File: config.mk
export PLATFORM = ihp-sg13g2
export DESIGN_NAME = sr_cmd_gen
export DESIGN_NICKNAME = d
export VERILOG_FILES = /design/src/rtl/sr_cmd_gen.sv
export SDC_FILE = /design/constraint.sdc
export NUM_CORES = 1
export LEC_CHECK = 0
export BUFFER_PORTS_ARGS = -buffer_cell sg13g2_buf_2
export CAP_MARGIN = 20
export CORE_ASPECT_RATIO = 1.1
export CORE_UTILIZATION = 59
export CTS_BUF_LIST = sg13g2_buf_8 sg13g2_buf_16
export DETAILED_ROUTE_END_ITERATION = 16
export GPL_TIMING_DRIVEN = 1
export PLACE_DENSITY = 0.81
export SLEW_MARGIN = 20
export SYNTH_ARGS = -nofsm -noshare
export SYNTH_HDL_FRONTEND = slang
export SYNTH_SLANG_ARGS = --single-unit
File: constraint.sdc
create_clock -name clk -period 1.1 [get_ports clk]
set_input_delay 0.165 -clock clk [delete_from_list [all_inputs] [get_ports clk]]
set_output_delay 0.165 -clock clk [all_outputs]
set_load 0.01 [all_outputs]
File: src/rtl/sr_cmd_gen.sv
// sr_cmd_gen: synchronises and debounces two push buttons, detects their
// press edges and turns them into single-cycle SR commands for the SR
// flip-flop stage. Colliding set/reset requests are dropped and flagged on
// 'conflict', so the illegal code 2'b11 is never driven.
module sr_cmd_gen #(
    parameter int DB_CYCLES = 1000,
    parameter int HOLDOFF   = 4
) (
    input  logic       clk,
    input  logic       rst_n,
    input  logic       btn_set,
    input  logic       btn_rst,
    output logic [1:0] SR,
    output logic       conflict,
    output logic       busy,
    output logic       set_db,
    output logic       rst_db
);

    // Channel 0 carries the set button, channel 1 the reset button.
    localparam int CW = $clog2(DB_CYCLES);
    localparam int GW = $clog2(HOLDOFF + 1);
    localparam logic [CW-1:0] CNT_MAX = CW'(DB_CYCLES - 1);
    localparam logic [GW-1:0] GAP_MAX = GW'(HOLDOFF - 1);

    localparam logic [1:0] CODE_SET  = 2'b10;
    localparam logic [1:0] CODE_RST  = 2'b01;
    localparam logic [1:0] CODE_HOLD = 2'b00;

    typedef enum logic [1:0] {
        IDLE,
        CMD,
        GAP
    } state_t;

    state_t          state;
    logic [1:0]      s1;
    logic [1:0]      s2;
    logic [1:0]      db;
    logic [1:0]      db_q;
    logic [CW-1:0]   cnt [2];
    logic [1:0]      pend;
    logic [GW-1:0]   gap_cnt;
    logic [1:0]      rise;
    logic [1:0]      req;

    // Two-flop synchroniser per button; only s2 is used downstream.
    always_ff @(posedge clk) begin
        if (!rst_n) begin
            s1 <= '0;
            s2 <= '0;
        end else begin
            s1 <= {btn_rst, btn_set};
            s2 <= s1;
        end
    end

    // Debouncer: the level flips only after s2 has disagreed with it for
    // DB_CYCLES consecutive cycles; any bounce back restarts the count.
    always_ff @(posedge clk) begin
        if (!rst_n) begin
            db <= '0;
            for (int i = 0; i < 2; i++) begin
                cnt[i] <= '0;
            end
        end else begin
            for (int i = 0; i < 2; i++) begin
                if (s2[i] == db[i]) begin
                    cnt[i] <= '0;
                end else if (cnt[i] == CNT_MAX) begin
                    db[i]  <= s2[i];
                    cnt[i] <= '0;
                end else begin
                    cnt[i] <= cnt[i] + 1'b1;
                end
            end
        end
    end

    // Delayed debounced level, used to find the press (rising) edge.
    always_ff @(posedge clk) begin
        if (!rst_n) begin
            db_q <= '0;
        end else begin
            db_q <= db;
        end
    end

    assign rise = db & ~db_q;
    assign req  = rise | pend;

    // Command FSM: issue one code per request, then enforce the idle gap;
    // presses arriving while busy are remembered in a one-deep pending bit.
    always_ff @(posedge clk) begin
        if (!rst_n) begin
            state    <= IDLE;
            SR       <= CODE_HOLD;
            conflict <= 1'b0;
            pend     <= '0;
            gap_cnt  <= '0;
        end else begin
            SR       <= CODE_HOLD;
            conflict <= 1'b0;
            case (state)
                IDLE: begin
                    if (req == 2'b11) begin
                        conflict <= 1'b1;
                        pend     <= '0;
                    end else if (req[0]) begin
                        SR      <= CODE_SET;
                        pend[0] <= 1'b0;
                        state   <= CMD;
                    end else if (req[1]) begin
                        SR      <= CODE_RST;
                        pend[1] <= 1'b0;
                        state   <= CMD;
                    end
                end
                CMD: begin
                    pend    <= pend | rise;
                    gap_cnt <= '0;
                    state   <= GAP;
                end
                GAP: begin
                    pend <= pend | rise;
                    if (gap_cnt == GAP_MAX) begin
                        state <= IDLE;
                    end else begin
                        gap_cnt <= gap_cnt + 1'b1;
                    end
                end
                default: begin
                    state <= IDLE;
                end
            endcase
        end
    end

    assign busy   = (state != IDLE);
    assign set_db = db[0];
    assign rst_db = db[1];

endmodule
==> key figures, run 1 <==
Run status
  – Status: finished clean

Timing
  – Max-fanout violation count: 0
  – F_max: between 0.9 and 1 GHz
  – # setup viols final: 0
  – Min Tclk post-route: 1020 ps
  – Slew Viols, Final: 0
  – Final period util: 0.931
  – Fin. Hold Viols: 0
  – Worst Clk Skew: ~1.4 ps
  – Setup TNS: 0 ps
  – Worst-Margin Slew: approximately 280 ps
  – Slew HR: 0.889
  – Unrepaired setup endpoints after global routing: no

Yosys
  – Register area share after synthesis: 0.580
  – Ys flop type: dfrbpq_1
  – Mapped cell area: between 0.003 and 0.004 sq mm
  – Most common cell in the netlist: dfrbpq_1
  – Area fraction of the dominant cell type after synthesis: 0.580
  – Synth warn: 1
  – Cells after Synth: between 150 and 200
  – Yosys top cell by area: dfrbpq_1
  – Post-synthesis sequential element count: 38
  – Synth Area per Inst: approximately 18 sq um
  – Cell variety after synth: 26
  – Top cell types by occurrence after synthesis: dfrbpq_1 (38), nor2_1 (19), nand2_1 (17), a21oi_1 (12)
  – Synth top area cells: dfrbpq_1 (58%), nor2_1 (4.3%), xor2_1 (4.1%), nand2_1 (3.8%), a21oi_1 (3.4%)

Hold path
  – Classification of the worst-slack hold path: input port to flip-flop

Detailed routing
  – Post-route DRC: 0
  – Vias: around 1300
  – Wire per inst: around 19 microns
  – DR vias/cell: roughly 5.5
  – Antenna Violating Nets Remaining: 0
  – DR iter-0 viols: 100
  – WL final: about 4600 microns
  – First-pass DRT Iterations: 4

CTS
  – Clk pin slew, worst setup/hold paths: approximately 30 ps
  – Max clock buf depth: 2
  – TritonCTS clock tree: built
  – Clock Latency Late Sink: 160 ps
  – Clock sinks: 38
  – Root buffer cell: buf_8
  – Total CTS buffers: 9
  – Max H-tree Level: 3
  – CTS Hold Bufs: 0

Setup path
  – Cell Chain, Critical Path: nand4_1 -> nor4_1 -> or2_1 -> nor2_1
  – Worst-path fanout max: 5
  – Worst setup SP type: flip-flop
  – Worst path bufs/invs: 0
  – Critical Path RT: 1150 ps
  – Crit Path Class: flip-flop to flip-flop
  – Setup crit end kind: flip-flop
  – Family with the most delay on the worst path: simple AND/OR/NAND/NOR gates
  – Max incr delay on CP: ~260 ps
  – Arr. time, crit path: ~1100 ps
  – Crit path max-delay cell type: nor4_1

Layout
  – Largest register FFs: 20
  – N_diodes: 0
  – Final core occ: 0.732
  – Fraction of layout cells with a size suffix above 1: 0.106
  – Nets: about 250
  – Area growth syn-to-layout: 20.0%
  – Multi-input gate area: ~0.0013 sq mm
  – Top reg by flops: cnt
  – Fill cell count: 238
  – Register area: 0.00187 sq mm
  – Final instance area: 0.00385 sq mm
  – Top Registers: cnt (20), gap_cnt (3)

Global routing
  – GR Overflow Total: 0
  – Initial antenna violation count: 0
  – Global-route wire length before repair: between 7000 and 8000 microns
  – Vias in the first global route: 1375
  – GR Util All Layers: 0.0599
  – Largest net degree at the start of global routing: 9

Floorplanning
  – Initial cell density of the core: 0.610
  – # IOs: 10
  – Die Ht: approximately 110 microns
  – # Taps: 0
  – Area of the die: between 0.01 and 0.015 sq mm
  – Row cnt: 20
  – Core region area: around 0.0053 sq mm
  – Die width: around 110 microns

Placement
  – DP Area: roughly 0.0036 sq mm
  – Port-buffer cells: 9
  – Gpl congestion: between 0.4 and 0.5
  – DP HPWL: between 3000 and 4000 microns

Power
  – Power per cell area: between 700 and 800 mW/mm^2
  – Leakage: roughly 110 nW
  – Overall power: approximately 2.9 mW
  – VDD IR-drop max: about 11 mV

Flow run
  – Reported max-cap violation count: 0
report_power, final:
part	total, mW	switching, mW	internal (mW)
Clock	0.949	0.344	0.605
Combinational	0.0360	0.0273	0.00864
Sequential	1.88	0.00327	1.88
Total	2.87	0.374	2.50
through the flow:
step / setup slack (ps) / hold WS [ps] / cells
after floorplan: 189 / 249 / 219
after global placement: 137 / 251 / 233
after detailed placement: 58.7 / 252 / 233
after CTS: 32.9 / 148 / 244
after global routing: 2.21 / 144 / 245
final: 76.1 / 154 / 245
cell type report:
type,instances,share of cell area
multi-input combinational,130,0.333
sequential,38,0.485
clock buffer,9,0.0551
inverter,10,0.0141
timing repair buffer,18,0.0382
clock inverter,2,0.00283
tie,38,0.0716
layer usage:
layer,track usage,vias to the layer above,share of wire,wire length [microns]
Metal5,0,-,0,0
Metal4,0.00166,0,0.027,122
Metal3,0.0810,23,0.37,1700
Metal2,0.168,585,0.60,2730
Metal1,-,739,-,-
worst paths after layout:
path	start	end	slack [ps]	cells past startpoint
max reg2reg	cnt[1][5]	cnt[1][5]	80	4
max	cnt[1][5]	cnt[1][5]	80	4
min reg2reg	s1[1]	s2[1]	260	1
min	btn_rst	s1[1]	150	2
repair_timing:
| action | 4_1_cts | 5_1_grt |
|---|---|---|
| gates resized for setup | 0 | 5 |
| endpoints found under the setup margin | 0 | 6 |
| setup buffers | 0 | 1 |
logic make-up (layout without fill, tap and decap cells):
logic type | after synthesis | in the layout | synth area share
AND/OR/NAND/NOR | 95 | 95 | 0.265
flip-flops | 38 | 38 | 0.580
AO/OA/AOI/OAI | 21 | 21 | 0.0645
XOR/XNOR | 14 | 14 | 0.0633
buffers and inverters | 13 | 39 | 0.0243
other | 1 | 38 | 0.00226
layout by cell type (no fill, tap or decap):
cell,instances
a21oi_1,12
a221oi_1,3
and2_1,10
and3_1,2
and4_1,2
buf_1,9
buf_2,9
buf_8,9
dfrbpq_1,35
dfrbpq_2,3
inv_1,12
nand2_1,17
nand2b_1,7
nand3_1,7
nand4_1,8
nor2_1,19
nor2_2,1
nor2b_1,4
nor3_1,9
nor4_1,3
nor4_2,2
o21ai_1,6
or2_1,1
or2_2,1
or3_1,1
or3_2,1
tiehi,38
xnor2_1,5
xor2_1,9
Power figures use the tool's default switching activity.
==> inputs of run 2 (changes only) <==
Settings changed: CELL_PAD_IN_SITES_DETAIL_PLACEMENT set to 0, CELL_PAD_IN_SITES_GLOBAL_PLACEMENT set to 2, CORE_UTILIZATION 59 to 41, PLACE_DENSITY 0.81 to unset, PLACE_DENSITY_LB_ADDON set to 0.1, REMOVE_ABC_BUFFERS set to 1.
Clock period 1.1 ns to 1 ns, I/O delays scaled along.
==> run 2 against run 1 <==
Clock skew is 1.1 ps higher. Global-route usage fell by 1.4 points. Register-to-register slack got worse by 70 ps. Final area up 2.0%. Sequential share of layout area decreased by 0.99 points. Hold slack worse by 18 ps. Fmax rose by 3.1%. Critical path type unchanged. Critical endpoint is now cnt[0][8]. Largest power group unchanged.
==> key figures, run 2 (same netlist as run 1, synthesis figures left out) <==
Detailed routing
  – Vias: ~1300
  – Metal3 Wirelength: between 1500 and 2000 microns
  – WL final: approximately 4600 microns
  – Antenna Violating Nets Remaining: 0
  – DR vias/cell: between 5 and 6
  – Post-route DRC: 0
  – Metal2 wire length: about 2700 microns
  – DR iter-0 viols: a little over 60
  – Wire per inst: about 18 microns
  – First-pass DRT Iterations: 4
  – Metal4 Wirelength: 52 microns

Hold path
  – Classification of the worst-slack hold path: input port to flip-flop
  – Worst hold path endpoint: s1[0]
  – Hold Crit Depth: 2
  – Min-delay src: btn_set

Power
  – Switch share: 0.133
  – Clock share of power: 0.333
  – Leakage: about 240 nW
  – Sw Pwr: between 0.4 and 0.5 mW
  – Cell internal pwr: 2.75 mW
  – VDD IR-drop max: 5.75 mV
  – Combinational Power Share: 0.013
  – Power per cell area: 807 mW/mm^2
  – Sequential power share: 0.654

Setup path
  – RR Startpoint: cnt[0][2]
  – Worst-path fanout max: 4
  – Setup crit end kind: flip-flop
  – Max incr delay on CP: 200 ps
  – Critical Path RT: ~1000 ps
  – Worst r2r path cells: 5
  – Worst setup SP type: flip-flop
  – Worst path bufs/invs: 1
  – R2R Setup Slk: approximately 7.2 ps
  – Cell Chain, Critical Path: nand3_1 -> buf_1 -> or3_2 -> o21ai_1 -> a221oi_1
  – Crit Path Class: flip-flop to flip-flop
  – Arr. time, crit path: 1030 ps
  – R2r endpoint: cnt[0][8]
  – WP depth: 5
  – Family with the most delay on the worst path: simple AND/OR/NAND/NOR gates
  – Crit path max-delay cell type: dfrbpq_2

Timing
  – Unrepaired setup endpoints after global routing: yes
  – Min Tclk post-route: a little under 1000 ps
  – F_max: a little over 1 GHz
  – Final period util: 0.993
  – Worst Clk Skew: approximately 2.5 ps
  – # setup viols final: 0
  – Worst-Margin Slew: between 200 and 250 ps
  – Slew HR: 0.911
  – Min Hold Slack: around 140 ps
  – Fin. Hold Viols: 0
  – Worst setup margin: 7.23 ps
  – Slew Viols, Final: 0
  – Max-fanout violation count: 0

Floorplanning
  – # Taps: 0
  – Initial cell density of the core: 0.421
  – # IOs: 10
  – Area of the die: 0.0152 sq mm
  – Row cnt: 24
  – Die Ht: 128 microns
  – Core region area: 0.00762 sq mm
  – Die width: 119 microns

CTS
  – Max H-tree Level: 3
  – Max clock buf depth: 2
  – TritonCTS clock tree: built
  – Clock Latency Late Sink: 170 ps
  – Total CTS buffers: 9
  – CTS Hold Bufs: 0
  – Clk pin slew, worst setup/hold paths: roughly 30 ps
  – Root buffer cell: buf_8
  – Clock sinks: 38

Global routing
  – Global-route wire length before repair: ~7400 microns
  – Initial antenna violation count: 0
  – GR Overflow Total: 0
  – GR Util All Layers: 0.0459
  – Vias in the first global route: approximately 1300
  – Largest net degree at the start of global routing: 9

Placement
  – Gpl congestion: about 0.46
  – Port-buffer cells: 9
  – DP HPWL: ~3400 microns
  – Place WS: -19.6 ps

Layout
  – Top reg by flops: cnt
  – Largest register FFs: 20
  – Top Registers: cnt (20), gap_cnt (3)
  – Most common cell after layout, fill and taps aside: tiehi
  – Area growth syn-to-layout: 22.4%
  – Most frequent cells in the layout: tiehi (38), dfrbpq_1 (36), nor2_1 (19)
  – Fraction of layout cells with a size suffix above 1: 0.111
  – N_diodes: 0
  – Nets: around 260
  – Final core occ: 0.515

Run status
  – Status: finished clean

Flow run
  – Reported max-cap violation count: 0
run 2: cell types whose count changed in the layout (fill, tap and decap cells not counted):
cell and change:
buf_2 +1, buf_4 +1, buf_1 +6, nor4_2 +1, nor4_1 -1, dfrbpq_1 +1, dfrbpq_2 -1
run 2: worst max path at each step:
stage               startpoint        end  slack [ps]
finish               cnt[0][2]  cnt[0][8]           7
detailed placement   cnt[0][2]  cnt[0][8]         -20
floorplan            cnt[1][0]      db[1]          80
global placement     cnt[0][2]  cnt[0][7]         -10
global route         cnt[0][1]  cnt[0][8]        -100
CTS                  cnt[0][1]  cnt[0][8]          10
run 2: per-layer routing:
layer / track usage / share of wire / vias up
Metal5: 0 / 0 / -
Metal4: 0 / 0.011 / 0
Metal3: 0.0679 / 0.40 / 17
Metal2: 0.123 / 0.59 / 561
Metal1: - / - / 758
run 2: timing repair:
action                     CTS  global route
setup endpoints to repair    4            10
resized for setup            1             5
pin swaps                    3             3
setup buffers                0             2
run 2: final cells by class:
class	count	area, sq um
Clock inverter	2	10.9
Fill cell	461	3690
Multi-Input combinational cell	130	1290
Clock buffer	9	212
Sequential cell	38	1870
Tie cell	38	276
Inverter	10	54.4
Timing Repair Buffer	26	214
run 2: metrics by stage:
step | cell area (sq um) | power (mW) | cells | TNS, ps
2_1_floorplan | 3450 | 2.11 | 216 | 0
6_report | 3930 | 3.17 | 253 | 0
3_3_place_gp | 3640 | 2.13 | 240 | -19.0
3_5_place_dp | 3640 | 2.13 | 240 | -21.7
4_1_cts | 3870 | 3.20 | 251 | 0
5_1_grt | 3930 | 3.28 | 253 | -126
run 2: power by group through the flow:
stage | Clock [mW] | Sequential, mW | Combinational, mW
floorplan | 0 | 2.09 | 0.0245
CTS | 1.09 | 2.07 | 0.0386
global route | 1.16 | 2.07 | 0.0471
global placement | 0 | 2.09 | 0.0385
detailed placement | 0 | 2.09 | 0.0385
finish | 1.05 | 2.07 | 0.0402
